## src/rtl/scnn_wt_pkg.sv

```systemverilog
// ---------------------------------------------------------------------------
// scnn_wt_pkg
// Shared definitions for the SCNN weight-stream scheduler slice.
//   DEF_WSIZE / DEF_F : default tile depth and beat width (lanes)
//   WT_W / IDX_W      : packed weight width and zero-run index width
//   wt_t / idx_t      : weight and index element types
//   sched_state_t     : scheduler FSM states
// Optional build macro used by this slice: SCNN_WT_ABS_POS_EN
// ---------------------------------------------------------------------------
package scnn_wt_pkg;

   localparam int DEF_WSIZE = 25;
   localparam int DEF_F     = 4;
   localparam int WT_W      = 16;
   localparam int IDX_W     = 8;

   typedef logic [WT_W-1:0]  wt_t;
   typedef logic [IDX_W-1:0] idx_t;

   typedef enum logic {
      IDLE   = 1'b0,
      STREAM = 1'b1
   } sched_state_t;

endpackage

```

## src/rtl/scnn_wt_beat_slice.sv

```systemverilog
// ---------------------------------------------------------------------------
// scnn_wt_beat_slice
// Combinational lane selector: given the held tile, the beat pointer and the
// effective non-zero count, produces the PARAM_F lanes of the current beat.
//   ptr       in  index of the tile entry carried by lane 0
//   nz_eff    in  clamped non-zero count of the held tile
//   tile_wts  in  held packed weights
//   tile_ind  in  held zero-run indices
//   pos_base  in  (SCNN_WT_ABS_POS_EN) absolute position accumulator
//   pos_next  out (SCNN_WT_ABS_POS_EN) accumulator value for the next beat
//   lane_wts  out beat weights, 0 on invalid lanes
//   lane_ind  out beat indices (raw run or absolute position), 0 on invalid
//   lane_vld  out per-lane valid
//   last      out this beat finishes the tile
// Macro SCNN_WT_ABS_POS_EN selects absolute kernel positions on lane_ind.
// ---------------------------------------------------------------------------
module scnn_wt_beat_slice
   import scnn_wt_pkg::*;
#(
   parameter int PARAM_WSIZE = DEF_WSIZE,
   parameter int PARAM_F     = DEF_F,
   parameter int PTR_W       = $clog2(PARAM_WSIZE + PARAM_F)
) (
   input  logic [PTR_W-1:0]             ptr,
   input  logic [7:0]                   nz_eff,
   input  logic [PARAM_WSIZE-1:0][15:0] tile_wts,
   input  logic [PARAM_WSIZE-1:0][7:0]  tile_ind,
`ifdef SCNN_WT_ABS_POS_EN
   input  logic [7:0]                   pos_base,
   output logic [7:0]                   pos_next,
`endif
   output logic [PARAM_F-1:0][15:0]     lane_wts,
   output logic [PARAM_F-1:0][7:0]      lane_ind,
   output logic [PARAM_F-1:0]           lane_vld,
   output logic                         last
);

   // Each lane k reads entry ptr+k through an explicit compare-select so the
   // index never runs past the tile array. With absolute positions enabled,
   // a running sum walks across the lanes: pos_j = sum(ind_0..ind_j) + j.
   always_comb begin
      logic [31:0] idx;
      wt_t         w;
      idx_t        d;
`ifdef SCNN_WT_ABS_POS_EN
      idx_t        run;
      run = pos_base;
`endif
      idx      = '0;
      w        = '0;
      d        = '0;
      lane_wts = '0;
      lane_ind = '0;
      lane_vld = '0;
      for (int k = 0; k < PARAM_F; k++) begin
         idx = 32'(ptr) + 32'(k);
         w   = '0;
         d   = '0;
         for (int i = 0; i < PARAM_WSIZE; i++) begin
            if (idx == 32'(i)) begin
               w = tile_wts[i];
               d = tile_ind[i];
            end
         end
`ifdef SCNN_WT_ABS_POS_EN
         run = run + d;
`endif
         if (idx < 32'(nz_eff)) begin
            lane_vld[k] = 1'b1;
            lane_wts[k] = w;
`ifdef SCNN_WT_ABS_POS_EN
            lane_ind[k] = run;
`else
            lane_ind[k] = d;
`endif
         end
`ifdef SCNN_WT_ABS_POS_EN
         run = run + 8'd1;
`endif
      end
`ifdef SCNN_WT_ABS_POS_EN
      pos_next = run;
`endif
   end

   // The last beat is the one whose window reaches nz_eff; nz_eff=0 makes the
   // very first beat last so an empty tile still marks its boundary.
   assign last = (32'(nz_eff) <= (32'(ptr) + 32'(PARAM_F)));

endmodule

```

## src/rtl/scnn_wt_stream_sched.sv

```systemverilog
// ---------------------------------------------------------------------------
// scnn_wt_stream_sched
// Captures one compressed weight tile and streams it to the PE multiplier
// array as beats of PARAM_F weight/index lanes, flagging the final beat.
//   clk, rst      rising-edge clock, synchronous active-high reset
//   load_valid    tile offered          load_ready  scheduler can capture
//   load_nz       non-zero count        load_wts    packed weights
//   load_ind      zero-run indices
//   out_valid     beat valid            out_ready   array accepts beat
//   out_wts       beat weights          out_ind     beat indices
//   out_lane_vld  per-lane valid        out_last    final beat of tile
//   busy          tile held             nz_err      sticky oversize count
// Macro SCNN_WT_ABS_POS_EN: out_ind carries absolute kernel positions.
// All outputs are decoded from registered state only, so the beat stays
// bit-stable while the array stalls and clears on the cycle after rst.
// ---------------------------------------------------------------------------
module scnn_wt_stream_sched
   import scnn_wt_pkg::*;
#(
   parameter int PARAM_WSIZE = DEF_WSIZE,
   parameter int PARAM_F     = DEF_F
) (
   input  logic                         clk,
   input  logic                         rst,
   input  logic                         load_valid,
   output logic                         load_ready,
   input  logic [7:0]                   load_nz,
   input  logic [PARAM_WSIZE-1:0][15:0] load_wts,
   input  logic [PARAM_WSIZE-1:0][7:0]  load_ind,
   output logic                         out_valid,
   input  logic                         out_ready,
   output logic [PARAM_F-1:0][15:0]     out_wts,
   output logic [PARAM_F-1:0][7:0]      out_ind,
   output logic [PARAM_F-1:0]           out_lane_vld,
   output logic                         out_last,
   output logic                         busy,
   output logic                         nz_err
);

   localparam int PTR_W = $clog2(PARAM_WSIZE + PARAM_F);

   sched_state_t                 state;
   sched_state_t                 state_nxt;
   logic                         capture;
   logic                         advance;
   logic [PTR_W-1:0]             ptr;
   logic [7:0]                   nz_eff;
   logic [PARAM_WSIZE-1:0][15:0] tile_wts;
   logic [PARAM_WSIZE-1:0][7:0]  tile_ind;
   logic [PARAM_F-1:0][15:0]     lane_wts;
   logic [PARAM_F-1:0][7:0]      lane_ind;
   logic [PARAM_F-1:0]           lane_vld;
   logic                         lane_last;
`ifdef SCNN_WT_ABS_POS_EN
   logic [7:0]                   pos_base;
   logic [7:0]                   pos_next;
`endif

   // Next-state logic: capture only from IDLE, advance the pointer on a
   // non-final handshake, fall back to IDLE on the final handshake.
   always_comb begin
      state_nxt = state;
      capture   = 1'b0;
      advance   = 1'b0;
      case (state)
         IDLE: begin
            if (load_valid) begin
               capture   = 1'b1;
               state_nxt = STREAM;
            end
         end
         STREAM: begin
            if (out_ready) begin
               if (lane_last) begin
                  state_nxt = IDLE;
               end else begin
                  advance = 1'b1;
               end
            end
         end
         default: state_nxt = IDLE;
      endcase
   end

   always_ff @(posedge clk) begin
      if (rst) begin
         state <= IDLE;
      end else begin
         state <= state_nxt;
      end
   end

   // Beat pointer, clamped count and sticky error. Clamping the count keeps
   // every later compare inside the tile even if the compressor overreports.
   always_ff @(posedge clk) begin
      if (rst) begin
         ptr    <= '0;
         nz_eff <= '0;
         nz_err <= 1'b0;
`ifdef SCNN_WT_ABS_POS_EN
         pos_base <= '0;
`endif
      end else if (capture) begin
         ptr    <= '0;
         nz_eff <= (load_nz > 8'(PARAM_WSIZE)) ? 8'(PARAM_WSIZE) : load_nz;
         if (load_nz > 8'(PARAM_WSIZE)) begin
            nz_err <= 1'b1;
         end
`ifdef SCNN_WT_ABS_POS_EN
         pos_base <= '0;
`endif
      end else if (advance) begin
         ptr <= ptr + PTR_W'(PARAM_F);
`ifdef SCNN_WT_ABS_POS_EN
         pos_base <= pos_next;
`endif
      end
   end

   // Tile storage needs no reset: it is only observed while in STREAM,
   // which is always entered through a capture.
   always_ff @(posedge clk) begin
      if (!rst && capture) begin
         tile_wts <= load_wts;
         tile_ind <= load_ind;
      end
   end

   scnn_wt_beat_slice #(
      .PARAM_WSIZE (PARAM_WSIZE),
      .PARAM_F     (PARAM_F),
      .PTR_W       (PTR_W)
   ) u_slice (
      .ptr      (ptr),
      .nz_eff   (nz_eff),
      .tile_wts (tile_wts),
      .tile_ind (tile_ind),
`ifdef SCNN_WT_ABS_POS_EN
      .pos_base (pos_base),
      .pos_next (pos_next),
`endif
      .lane_wts (lane_wts),
      .lane_ind (lane_ind),
      .lane_vld (lane_vld),
      .last     (lane_last)
   );

   assign load_ready   = (state == IDLE);
   assign busy         = (state == STREAM);
   assign out_valid    = busy;
   assign out_wts      = busy ? lane_wts : '0;
   assign out_ind      = busy ? lane_ind : '0;
   assign out_lane_vld = busy ? lane_vld : '0;
   assign out_last     = busy & lane_last;

endmodule

```

## config.mk

```make
export PLATFORM = ihp-sg13g2
export DESIGN_NAME = scnn_wt_stream_sched
export DESIGN_NICKNAME = d
export VERILOG_FILES = /design/src/rtl/scnn_wt_pkg.sv /design/src/rtl/scnn_wt_beat_slice.sv /design/src/rtl/scnn_wt_stream_sched.sv
export SDC_FILE = /design/constraint.sdc
export NUM_CORES = 1
export LEC_CHECK = 0
export BUFFER_PORTS_ARGS = -buffer_cell sg13g2_buf_1
export CORE_MARGIN = 17
export CORE_UTILIZATION = 40
export CTS_BUF_LIST = sg13g2_buf_2 sg13g2_buf_4 sg13g2_buf_8
export CTS_CLUSTER_DIAMETER = 40
export DETAILED_ROUTE_END_ITERATION = 6
export PLACE_DENSITY_LB_ADDON = 0.3
export RECOVER_POWER = 25
export SYNTH_ARGS = -nofsm -noshare
export SYNTH_HDL_FRONTEND = slang
export SYNTH_SLANG_ARGS = --single-unit
```

## constraint.sdc

```tcl
create_clock -name clk -period 1.8 [get_ports clk]
set_clock_uncertainty 0.2 [all_clocks]
set_input_delay 0.36 -clock clk [delete_from_list [all_inputs] [get_ports clk]]
set_output_delay 0.36 -clock clk [all_outputs]
set_load 0.02 [all_outputs]
```

Yosys cells after proc, flatten, opt, wreduce, memory -nomap -nowiden
Cells that the tools add are included.
{ "totals": {"out_inout_bits": 105, "inputBits": 612, "elab_cells": 394, "regBits": 615} }
{ "op_classes": {"magnitude_cmp": 6, "eq_ne": 96, "n_mux": 223, "n_addsub": 5, "n_bitwise": 2, "n_reduce_logical": 8} }
{ "ops": {"columns": ["op", "n"], "rows": [
  ["16-bit two-way mux", 104],
  ["32-bit by 5-bit equality test with 1-bit output, second input constant", 27],
  ["8-bit two-way mux", 105],
  ["32-bit by 4-bit equality test with 1-bit output, second input constant", 24],
  ["32-bit by 3-bit equality test with 1-bit output, second input constant", 12],
  ["32-bit by 2-bit equality test with 1-bit output, second input constant", 6],
  ["32-bit zero test", 4],
  ["32-bit by 1-bit equality test with 1-bit output, second input constant", 3],
  ["32-bit by 8-bit less-than comparator with 1-bit output", 3],
  ["64-bit two-way mux", 1],
  ["5-bit equality test, second input constant", 9],
  ["5-bit by 4-bit equality test with 1-bit output, second input constant", 8],
  ["8-bit by 32-bit <= comparator with 1-bit output", 1],
  ["32-bit two-way mux", 1],
  ["5-bit by 3-bit equality test with 1-bit output, second input constant", 4],
  ["5-bit by 2-bit adder with 6-bit output, second input constant", 2],
  ["5-bit by 2-bit equality test with 1-bit output, second input constant", 2],
  ["1-bit two-way mux", 10],
  ["8-bit by 5-bit > comparator with 1-bit output, second input constant", 1],
  ["5-bit by 8-bit less-than comparator with 1-bit output", 1],
  ["5-bit by 1-bit adder with 6-bit output, second input constant", 1],
  ["5-bit by 3-bit adder with 6-bit output, second input constant", 1],
  ["5-bit by 3-bit adder with 5-bit output, second input constant", 1],
  ["5-bit by 1-bit equality test with 1-bit output, second input constant", 1],
  ["other kinds (8)", 8]
]} }

Logic depth before layout (Yosys ltp)
Gate-level depths: netlist (run 1).
{ "depth": {"word_depth": 29, "depth_mapped": 10, "ltp_nobuf": 5} }

Cells and area by module
Synthesis (run 1) repeated with hierarchy kept, for this count alone.
{ "hier_totals": {"cells_unflattened": 3677, "area_unflattened_um2": 70551.3} }
{ "by_module_without_submodules": {"columns": ["module", "instances", "cells_per_inst", "seq_area_each_um2", "area_per_inst_um2"], "rows": [
  ["scnn_wt_stream_sched", 1, 1440, 29883.2, 45282.0],
  ["scnn_wt_beat_slice", 1, 2237, 0.0, 25269.3]
]} }

Worst setup path after synthesis (run 1)
OpenSTA, ideal clock, no wires.
{ "synth_timing": {"path_kind": "register to output", "startpoint": "register ptr[2]", "endpoint": "output out_wts[28] (netlist name)", "required_ps": 1240, "path_buffers": 5, "t_arrival_ps": 1105, "stages_incl_launch_ff": 11, "path_slack_ps": 135, "cell_sequence": "dfrbpq_1 -> buf_8 -> nor2b_1 -> buf_8 -> and2_1 -> buf_2 -> buf_8 -> buf_8 -> a22oi_1 -> o21ai_1 -> nor2b_1"} }
{ "synth_rtl": {"columns": ["item", "line", "rtl"], "rows": [
  ["start, declared", "scnn_wt_stream_sched.sv:46", "logic [PTR_W-1:0] ptr;"],
  ["start signal, assigned", "scnn_wt_stream_sched.sv:113", "ptr <= ptr + PTR_W'(PARAM_F);"],
  ["end, declared", "scnn_wt_stream_sched.sv:32", "output logic [PARAM_F-1:0][15:0] out_wts,"]
]} }

==> flow_summary_export.csv, run 1 <==
group,metric,value,unit
cts,ctsHtreeMaxLevel,5,
synth,share_of_the_synthesized_area_in_compound_gates_ao_oa_aoi_oai,6.408,%
synth,ys_seq_area_share,58.40,%
sta,min_cycle_time_layout,2.283,ns
sta,relSlewSlack,87.53,%
synth,synth_largest_type_area_fraction,58.40,%
global_routing,global_route.overflow_total,0,
global_routing,use_metal2,33.23,%
floorplanning,floorplan.die_area,153400,µm²
sta,max_fanout_violation_count,1,
cts,clk-insertion-delay-late,0.43,ns
synth,synth_area_leaders,"sg13g2_dfrbpq_1 (58%), sg13g2_mux2_1 (25%), sg13g2_a22oi_1 (4.1%)",
global_routing,grt_antenna_before_repair,0,
final_layout,final.fill_count,5518,
routing,avgViaCountPerCell,5.683,
sta,maxSlewViolCount,0,
worst_setup_path,maximum_fanout_count_along_the_critical_path,8,
cts,cts_root_buf,"sg13g2_buf_8",
pwr,vdd.ir_drop.worst,9.504,mV
floorplanning,chipWidth,391.7,µm
floorplanning,fp.coreArea,126900,µm²
sta,worst_hold_slack,0.07070,ns
global_routing,grtUsageTotal,13.66,%
floorplanning,placementRows,94,
sta,finalCritPeriodShare,126.9,%
worst_setup_path,r2r_setup_slack,0,ns
placement,routabilityCongestion,0.6178,
floorplanning,tap_cells,0,
global_routing,maximum_number_of_pins_on_one_net_before_global_route_repair,17,
final_layout,mostFrequentLayoutCell,"sg13g2_buf_1",
placement,port_buffers,716,
sta,setup_viol_count_final,452,
sta,report.final.hold_viol_count,0,
final_layout,layoutNonFillerInstCount,4549,
worst_setup_path,crit_arrival,1.72,ns
sta,final.setup.worst_slack,-0.4834,ns
final_layout,final_net_count,5071,
run_status,failing_checks,"max-fanout violations, negative setup slack",
synth,post_synth_and_or_nand_nor_area_fraction,4.404,%
final_layout,top_library_cells_by_usage_in_the_layout_fill_and_taps_aside,"sg13g2_buf_1 (787), sg13g2_mux2_1 (715), sg13g2_tiehi (610), sg13g2_dlygate4sd3_1 (607), sg13g2_dfrbpq_1 (606)",
worst_setup_path,cp_data_required_time,1.24,ns
routing,remaining_drc_errors,0,
synth,synth_area_leader_cell,"sg13g2_dfrbpq_1",
final_layout,drive_gt1_share,15.52,%
floorplanning,floorplan.initialDensity,40.33,%
global_routing,grt.busiest_layer,"Metal2",
pwr,power_density_over_the_cells,499.9,nW/µm²
placement,dp_slack,-0.2512,ns
floorplanning,dieHeight,391.7,µm
synth,synth.distinct_cells,31,
job,max_cap_viol_count,0,
run_status,status,"complete, but fails checks",
sta,worst-slew-pin-transition,0.3127,ns
synth,ys_ff_latch,610,
sta,rsz_0062_raised_after_global_routing,"true",
pwr,p_leak,3699,nW
global_routing,gr-usage-metal4,1.862,%
placement,post-dp-hpwl,113500,µm
routing,detail_route.iter0.violations,1992,
cts,numClockSinks,610,
synth,yosys_warns,1,
routing,route.vias.total,25850,
worst_setup_path,worst_setup_path_start_kind,"register",
final_layout,synthToLayoutAreaGrowth,60.23,%
cts,cts_made_buffers,179,
synth,cell_count_after_synthesis,2092,
worst_hold_path,min-delay-path-class,"input pin to register",
synth,mappedNetlistArea,51180,µm²
routing,drt_pass1_iterations,5,
global_routing,first_global_vias,26940,
cts,cts.reportedPaths.clkPinSlew,0.03,ns
synth,main_combinational_cell_family_by_area_after_synthesis,"multiplexers",
cts,clock_tree.buffer_depth,4,
global_routing,grt_use_metal3,20.81,%
floorplanning,i_o_pin_total,717,
routing,drt_wl_total,168700,µm
sta,timing.fmax,0.4379,GHz
cts,tritoncts,"built",
worst_setup_path,path_class,"register to primary output",
sta,setup_tns,-63.58,ns
synth,synth.mux.area_fraction,26.17,%
routing,wl_per_cell,37.08,µm
worst_setup_path,cp-end-kind,"primary output",
routing,postRouteAntennaNets,0,
synth,post_synth.cell_area_avg,24.46,µm²
placement,dpl.cell_count,3599,
final_layout,seq_area,29890,µm²
synth,synth_xor_area_share,0.05674,%
final_layout,antenna_cells,0,
global_routing,wire_length_of_the_first_global_routing_pass,231900,µm
final_layout,multiInputGateArea,19370,µm²
[path summary, 6_finish.rpt]
path,from,to,cells after the start
setup / recovery,ptr[3]$_SDFFE_PP0P_,out_wts[1],11
hold / removal,rst,nz_eff[3]$_SDFFE_PP0P_,4
setup reg to reg,busy$_SDFF_PP0_,tile_wts[349]$_DFFE_PP_,6
hold reg to reg,nz_err$_SDFFE_PP0P_,nz_err$_SDFFE_PP0P_,2
[critical path: stages (launching register included)]
cell and delay [ns]:
sg13g2_dfrbpq_2 0.25, sg13g2_buf_8 0.10, sg13g2_buf_4 0.09, sg13g2_buf_16 0.08, sg13g2_buf_4 0.09, sg13g2_buf_8 0.07, sg13g2_mux2_1 0.15, sg13g2_a22oi_1 0.09
sg13g2_a21oi_2 0.12, sg13g2_a21oi_2 0.08, sg13g2_nor2_1 0.06, sg13g2_buf_2 0.12
[routing by layer]
metal	wire length [µm]	up-vias
Metal1	-	12420
Metal2	87360	12360
Metal3	70070	1062
Metal4	10850	12
Metal5	418	-
[Yosys cell counts, drive strengths merged]
cell	instances
mux2	715
dfrbpq	610
a22oi	193
buf	178
nor2b	68
or2	47
o21ai	43
nand3	40
nor2	40
a21oi	36
a221oi	27
and2	17
nor3	16
nand2	15
inv	14
mux4	11
nand2b	9
a21o	6
nand4	2
nand3b	1
nor4	1
tiehi	1
xnor2	1
xor2	1
[kinds of logic (layout without fill, tap and decap cells)]
family / Yosys count / count (layout)
multiplexers: 726 / 726
flip-flops: 610 / 610
AO/OA/AOI/OAI: 305 / 305
AND/OR/NAND/NOR: 256 / 256
buffers and inverters: 192 / 2040
XOR/XNOR: 2 / 2
other: 1 / 610
[registers in the layout (all words and copies together), names as in the netlist]
signal	cells
busy	1
tile_ind	200
ptr	3
nz_err	1
nz_eff	5
tile_wts	400
[power breakdown]
part           total [W]  switching [W]  internal (W)
clock             0.0130        0.00488       0.00815
combinational    0.00547        0.00197       0.00350
sequential        0.0225        0.00103        0.0215
total             0.0410        0.00787        0.0331
[through the flow]
stage,power [W],util (%),area [µm²]
3_3_place_gp,0.02646,49.95,63380
2_1_floorplan,0.02504,-,55600
3_5_place_dp,0.02652,49.95,63380
6_report,0.04099,64.62,82000
5_1_grt,0.04215,64.62,82000
4_1_cts,0.04044,63.79,80950
[final cells by class]
| cell class | count | share of cell area (%) |
|---|---|---|
| multi-input cells | 1289 | 23.62 |
| flip-flops and latches | 610 | 36.45 |
| clock buffers | 193 | 5.552 |
| inverters | 14 | 0.1128 |
| tie cells | 610 | 5.399 |
| repair buffers | 1755 | 28.08 |
| clock inverters | 78 | 0.7855 |
[repair_timing]
item | in CTS | in global routing
setup endpoints to repair | 101 | 105
hold buffers | 607 | 0
pin swaps | 51 | 65
cloned | 0 | 0
setup buffers | 62 | 30
endpoints found under the hold margin | 606 | 0
resized for setup | 306 | 137
Note: power is estimated with default switching activity, not from simulation.
==> inputs of run 2 (changes only) <==
--- a/config.mk
+++ b/config.mk
@@ -7,7 +7,7 @@
 export LEC_CHECK = 0
 export BUFFER_PORTS_ARGS = -buffer_cell sg13g2_buf_1
 export CORE_MARGIN = 17
-export CORE_UTILIZATION = 40
+export CORE_UTILIZATION = 55
 export CTS_BUF_LIST = sg13g2_buf_2 sg13g2_buf_4 sg13g2_buf_8
 export CTS_CLUSTER_DIAMETER = 40
 export DETAILED_ROUTE_END_ITERATION = 6
==> constraint.sdc (replaced) <==
create_clock -name clk -period 2.15 [get_ports clk]
set_clock_uncertainty 0.2 [all_clocks]
set_input_delay 0.43 -clock clk [delete_from_list [all_inputs] [get_ports clk]]
set_output_delay 0.43 -clock clk [all_outputs]
set_load 0.02 [all_outputs]
==> run 2 against run 1 <==
Critical path depth is 1 lower. The run still ends with max-fanout violations, negative setup slack unresolved. Register-to-register slack got worse by 0.03 ns. Largest power group unchanged. Global-route usage grew 7.1 points.
==> flow_summary_export.csv, run 2 (synthesis results as in run 1) <==
group,metric,value,unit
routing,drt_pass1_iterations,5,
placement,port_buffers,716,
job,max_cap_viol_count,0,
floorplanning,tap_cells,0,
final_layout,post-route-util,87.51,%
final_layout,flip_flop_count_of_the_largest_register_after_layout,400,
final_layout,top_library_cells_by_usage_in_the_layout_fill_and_taps_aside,"sg13g2_buf_1 (779), sg13g2_mux2_1 (715), sg13g2_tiehi (610), sg13g2_dfrbpq_1 (603), sg13g2_dlygate4sd3_1 (590)",
worst_setup_path,maximum_fanout_count_along_the_critical_path,8,
global_routing,global_route.overflow_total,0,
final_layout,seq_area,29900,µm²
global_routing,wire_length_of_the_first_global_routing_pass,262900,µm
routing,route.vias.total,30220,
sta,finalCritPeriodShare,112.4,%
final_layout,multiInputGateArea,19490,µm²
worst_setup_path,cp_data_required_time,1.52,ns
sta,max_fanout_violation_count,1,
global_routing,maximum_number_of_pins_on_one_net_before_global_route_repair,17,
placement,routabilityCongestion,0.6307,
placement,post-dp-hpwl,108900,µm
sta,setup_tns,-23.14,ns
global_routing,first_global_vias,28440,
worst_setup_path,critical_path.slowest_cell,"sg13g2_a221oi_1",
final_layout,final.fill_count,2342,
worst_setup_path,path_class,"register to primary output",
worst_setup_path,r2r_setup_slack,-0.03,ns
cts,cts.reportedPaths.clkPinSlew,0.03,ns
sta,setup_viol_count_final,232,
floorplanning,placementRows,80,
cts,ctsHtreeMaxLevel,5,
final_layout,synthToLayoutAreaGrowth,57.37,%
final_layout,layoutNonFillerInstCount,4458,
sta,rsz_0062_raised_after_global_routing,"true",
cts,clock_tree.buffer_depth,4,
final_layout,final_net_count,4990,
floorplanning,i_o_pin_total,717,
floorplanning,floorplan.initialDensity,55.61,%
final_layout,drive_gt1_share,15.42,%
sta,worst-slew-pin-transition,0.4004,ns
routing,detail_route.iter0.violations,4027,
global_routing,grt_antenna_before_repair,2,
cts,tritoncts,"built",
routing,avgViaCountPerCell,6.778,
global_routing,gr-usage-metal4,6.066,%
routing,postRouteAntennaNets,0,
final_layout,top_regs,"tile_wts x400, tile_ind x200, nz_eff x5",
worst_setup_path,crit_arrival,1.79,ns
routing,drt_wl_total,204200,µm
worst_setup_path,critPathMaxStageDelay,0.23,ns
pwr,vdd.ir_drop.worst,7.850,mV
sta,report.final.hold_viol_count,0,
final_layout,mostFrequentLayoutCell,"sg13g2_buf_1",
routing,wl_per_cell,45.82,µm
worst_hold_path,min-delay-path-class,"input pin to register",
cts,cts_root_buf,"sg13g2_buf_8",
cts,numClockSinks,610,
global_routing,use_metal2,52.91,%
cts,clk-insertion-delay-late,0.43,ns
routing,remaining_drc_errors,0,
pwr,design_power_total,0.03485,W
placement,dpl.cell_count,3517,
run_status,status,"complete, but fails checks",
sta,relSlewSlack,84.03,%
pwr,power_density_over_the_cells,432.8,nW/µm²
floorplanning,fp.coreArea,92030,µm²
final_layout,largest_reg_by_ff_count,"tile_wts",
sta,timing.fmax,0.4138,GHz
cts,cts_made_buffers,164,
worst_setup_path,cp_cell_sequence,"buf_8, buf_2, buf_8, buf_16, mux2_1, a221oi_1, a21oi_2, a221oi_1, nor2_1, buf_2",
floorplanning,floorplan.die_area,114900,µm²
sta,final.setup.worst_slack,-0.2668,ns
global_routing,grt_use_metal3,27.40,%
pwr,p_leak,1688,nW
floorplanning,chipWidth,339.0,µm
sta,min_cycle_time_layout,2.417,ns
run_status,failing_checks,"max-fanout violations, negative setup slack",
floorplanning,dieHeight,339.0,µm
sta,maxSlewViolCount,0,
worst_setup_path,cp-end-kind,"primary output",
global_routing,grtUsageTotal,20.78,%
worst_setup_path,worst_setup_path_start_kind,"register",
global_routing,grt.busiest_layer,"Metal2",
-- run 2: cell count changes in the layout (fill, tap and decap cells not counted), moves of 8 or more --
cell / before / now
sg13g2_inv_1: 46 / 27
sg13g2_dlygate4sd3_1: 607 / 590
sg13g2_buf_1: 787 / 779
sg13g2_inv_2: 16 / 25
sg13g2_buf_16: 40 / 32
sg13g2_inv_4: 24 / 16
sg13g2_buf_4: 41 / 26
sg13g2_buf_8: 362 / 342
-- run 2: final cells by class --
type                    instances  share of cell area, %
diodes                          2                0.01352
clock buffers                 187                  5.477
clock inverters                57                 0.5542
inverters                      14                 0.1374
multi-input cells            1289                  24.20
flip-flops and latches        610                  37.12
tie cells                     610                  5.497
repair buffers               1689                  27.00
-- run 2: routing by layer --
layer / routed length (µm) / up-vias
Metal2: 97850 / 14830
Metal5: 877 / -
Metal4: 32420 / 101
Metal1: - / 12230
Metal3: 73100 / 3058
-- run 2: metrics by stage --
stage	hold slack (ns)	setup slack (ns)	cell area [µm²]
floorplan	0.08593	0.4153	55600
finish	0.03806	-0.2668	80530
CTS	0.0005078	-0.1743	78900
detailed placement	0.1091	-0.008047	61150
global route	0.0007961	-0.3628	80530
global placement	0.09597	0.05302	61140
-- run 2: final timing paths --
path,start,endpoint,cells after the start
min reg2reg,tile_wts[374]$_DFFE_PP_,tile_wts[374]$_DFFE_PP_,1
max,ptr[2]$_SDFFE_PP0P_,out_wts[13],10
max reg2reg,busy$_SDFF_PP0_,tile_wts[196]$_DFFE_PP_,8
min,load_ind[63],tile_ind[63]$_DFFE_PP_,2
-- run 2: what timing repair did --
item	CTS	global route
hold buffers	576	14
pin swaps	67	82
setup buffers	71	42
resized for setup	479	153
setup endpoints to repair	101	101
endpoints found under the hold margin	576	14
-- run 2: critical path: cells and delay by family, from the launching register on --
family | cells | cell delay [ns]
AND/OR/NAND/NOR | 1 | 0.07
flip-flops | 1 | 0.21
AO/OA/AOI/OAI | 3 | 0.47
buffers and inverters | 5 | 0.43
multiplexers | 1 | 0.16
-- run 2: report_power, final --
part | internal, W | switching (W)
combinational | 0.00287 | 0.00204
sequential | 0.0180 | 0.00111
clock | 0.00655 | 0.00431
total | 0.0274 | 0.00746
==> inputs of run 3 (changes only) <==
--- a/config.mk
+++ b/config.mk
@@ -11,8 +11,10 @@
 export CTS_BUF_LIST = sg13g2_buf_2 sg13g2_buf_4 sg13g2_buf_8
 export CTS_CLUSTER_DIAMETER = 40
 export DETAILED_ROUTE_END_ITERATION = 6
+export HOLD_SLACK_MARGIN = 0.06
 export PLACE_DENSITY_LB_ADDON = 0.3
 export RECOVER_POWER = 25
+export SKIP_LAST_GASP = 1
 export SYNTH_ARGS = -nofsm -noshare
 export SYNTH_HDL_FRONTEND = slang
 export SYNTH_SLANG_ARGS = --single-unit
==> run 3 against run 2 <==
The flow still finishes with violations (max-fanout violations, negative setup slack). Non-clock buffer count increased by 17. Design area increased by 0.60%. Worst setup slack got worse by 0.013 ns. Final cell count increased by 0.34%. Clock power about the same. Hold slack improved by 0.083 ns. Global-route usage increased by 0.50 points. Fmax decreased by 0.53%. Sequential power about the same. Combinational power increased by 2%. Routed wire length increased by 2.6%. Sequential cell count unchanged. Largest power group unchanged.
==> flow_summary_export.csv, run 3 (synthesis results as in run 1) <==
group,metric,value,unit
placement,dp_slack,-0.008047,ns
global_routing,maximum_number_of_pins_on_one_net_before_global_route_repair,17,
pwr,p_leak,1682,nW
worst_setup_path,maximum_fanout_count_along_the_critical_path,8,
global_routing,global_route.overflow_total,0,
cts,cts_root_buf,"sg13g2_buf_8",
routing,remaining_drc_errors,0,
sta,worst_hold_slack,0.1212,ns
floorplanning,dieHeight,339.0,µm
pwr,design_power_total,0.03498,W
final_layout,top_library_cells_by_usage_in_the_layout_fill_and_taps_aside,"sg13g2_buf_1 (788), sg13g2_mux2_1 (715), sg13g2_tiehi (610), sg13g2_dlygate4sd3_1 (608), sg13g2_dfrbpq_1 (603)",
placement,port_buffers,716,
cts,tritoncts,"built",
floorplanning,floorplan.initialDensity,55.61,%
job,max_cap_viol_count,0,
floorplanning,i_o_pin_total,717,
sta,timing.fmax,0.4116,GHz
sta,final.setup.worst_slack,-0.2797,ns
routing,metal3_length,74890,µm
final_layout,drive_gt1_share,15.29,%
pwr,power_density_over_the_cells,431.7,nW/µm²
worst_setup_path,path_class,"register to primary output",
cts,cts_made_buffers,164,
placement,post-dp-hpwl,108900,µm
routing,route.vias.total,30550,
sta,finalCritPeriodShare,113.0,%
final_layout,post-route-util,88.04,%
worst_setup_path,worst_setup_path_start_kind,"register",
worst_setup_path,rr_startpoint,"busy$_SDFF_PP0_",
worst_setup_path,r2r_depth,8,
routing,drt_pass1_iterations,5,
routing,wl_metal2,98480,µm
floorplanning,chipWidth,339.0,µm
cts,clk-insertion-delay-late,0.43,ns
placement,routabilityCongestion,0.6307,
sta,maxSlewViolCount,0,
global_routing,wire_length_of_the_first_global_routing_pass,268400,µm
final_layout,top_regs,"tile_wts x400, tile_ind x200, nz_eff x5",
cts,numClockSinks,610,
floorplanning,tap_cells,0,
worst_setup_path,r2r_setup_slack,-0.10,ns
cts,ctsHtreeMaxLevel,5,
worst_setup_path,cp_data_required_time,1.52,ns
final_layout,synthToLayoutAreaGrowth,58.32,%
final_layout,final.fill_count,2252,
final_layout,largest_reg_by_ff_count,"tile_wts",
sta,report.final.hold_viol_count,0,
sta,worst-slew-pin-transition,0.4436,ns
routing,metal4_routed_length,35580,µm
routing,postRouteAntennaNets,0,
routing,wl_per_cell,46.84,µm
routing,avgViaCountPerCell,6.829,
floorplanning,placementRows,80,
pwr,vdd.ir_drop.worst,9.459,mV
routing,detail_route.iter0.violations,3932,
global_routing,first_global_vias,28850,
run_status,failing_checks,"max-fanout violations, negative setup slack",
worst_setup_path,cp-end-kind,"primary output",
cts,clock_tree.buffer_depth,4,
worst_setup_path,rr_endpoint,"tile_wts[388]$_DFFE_PP_",
floorplanning,fp.coreArea,92030,µm²
final_layout,final_net_count,5007,
floorplanning,floorplan.die_area,114900,µm²
final_layout,antenna_cells,0,
sta,max_fanout_violation_count,1,
worst_hold_path,min-delay-path-class,"register to register",
global_routing,grtUsageTotal,21.28,%
worst_setup_path,start_point_of_the_critical_path,"ptr[3]$_SDFFE_PP0P_",
sta,rsz_0062_raised_after_global_routing,"true",
sta,relSlewSlack,82.31,%
worst_setup_path,crit_arrival,1.80,ns
final_layout,mostFrequentLayoutCell,"sg13g2_buf_1",
global_routing,grt_antenna_before_repair,0,
run_status,status,"complete, but fails checks",
cts,cts.reportedPaths.clkPinSlew,0.03,ns
worst_setup_path,cp-endpoint,"out_wts[1]",
routing,drt_wl_total,209500,µm
final_layout,flip_flop_count_of_the_largest_register_after_layout,400,
sta,min_cycle_time_layout,2.430,ns
sta,setup_viol_count_final,261,
run 3: cell types whose count changed in the layout (fill, tap and decap cells not counted), sizes merged:
cell,previous run,this run
dlygate4sd3,590,608
antennanp,2,0
buf,1286,1285
run 3: cell type report:
type | count | area (µm²) | share of cell area (%)
clock inverter | 57 | 446.3 | 0.5509
sequential | 610 | 29900 | 36.90
timing repair buffer | 1706 | 22200 | 27.40
clock buffer | 187 | 4411 | 5.444
tie | 610 | 4427 | 5.464
inverter | 14 | 134.3 | 0.1657
multi-input combinational | 1289 | 19500 | 24.07
run 3: critical path, stage by stage, from the launching register on:
cell	delay (ns)
sg13g2_dfrbpq_2	0.23
sg13g2_buf_8	0.11
sg13g2_buf_16	0.08
sg13g2_nor2b_2	0.10
sg13g2_buf_4	0.17
sg13g2_buf_8	0.10
sg13g2_a22oi_1	0.09
sg13g2_a21oi_1	0.14
sg13g2_a21oi_1	0.09
sg13g2_nor2_1	0.12
sg13g2_buf_2	0.14
run 3: worst min-delay path by stage:
stage,startpoint,endpoint,slack (ns),depth (start not counted)
after floorplan,nz_eff[3]$_SDFFE_PP0P_,nz_eff[3]$_SDFFE_PP0P_,0.09,2
after global placement,nz_err$_SDFFE_PP0P_,nz_err$_SDFFE_PP0P_,0.1,2
after detailed placement,tile_wts[271]$_DFFE_PP_,tile_wts[271]$_DFFE_PP_,0.11,1
after CTS,out_ready,ptr[4]$_SDFFE_PP0P_,0.09,4
after global routing,out_ready,ptr[4]$_SDFFE_PP0P_,0.11,4
final,tile_wts[282]$_DFFE_PP_,tile_wts[282]$_DFFE_PP_,0.12,1
run 3: what timing repair did:
item                                    4_1_cts  5_1_grt
setup buffers                                71       42
resized for setup                           466      198
endpoints found under the setup margin      101      101
pin swaps                                    64       90
hold buffers                                608        0
hold endpoints to repair                    607        0
run 3: stage by stage:
stage                     area, µm²  std cells  setup TNS (ns)
after CTS                     79320       4440          -12.24
after global routing          81020       4473          -41.80
after detailed placement      61150       3517       -0.008047
final                         81020       4473          -24.26
after floorplan               55600       2701               0
after global placement        61140       3516               0
run 3: power breakdown:
part / switching, W / internal [W]
Clock: 0.00431 / 0.00655
Sequential: 0.00113 / 0.0180
Combinational: 0.00209 / 0.00292
run 3: metal layers:
metal	share of wire, %	track usage [%]
Metal2	47	53.93
Metal3	36	27.57
Metal4	17	7.113
Metal5	0.28	0.06175
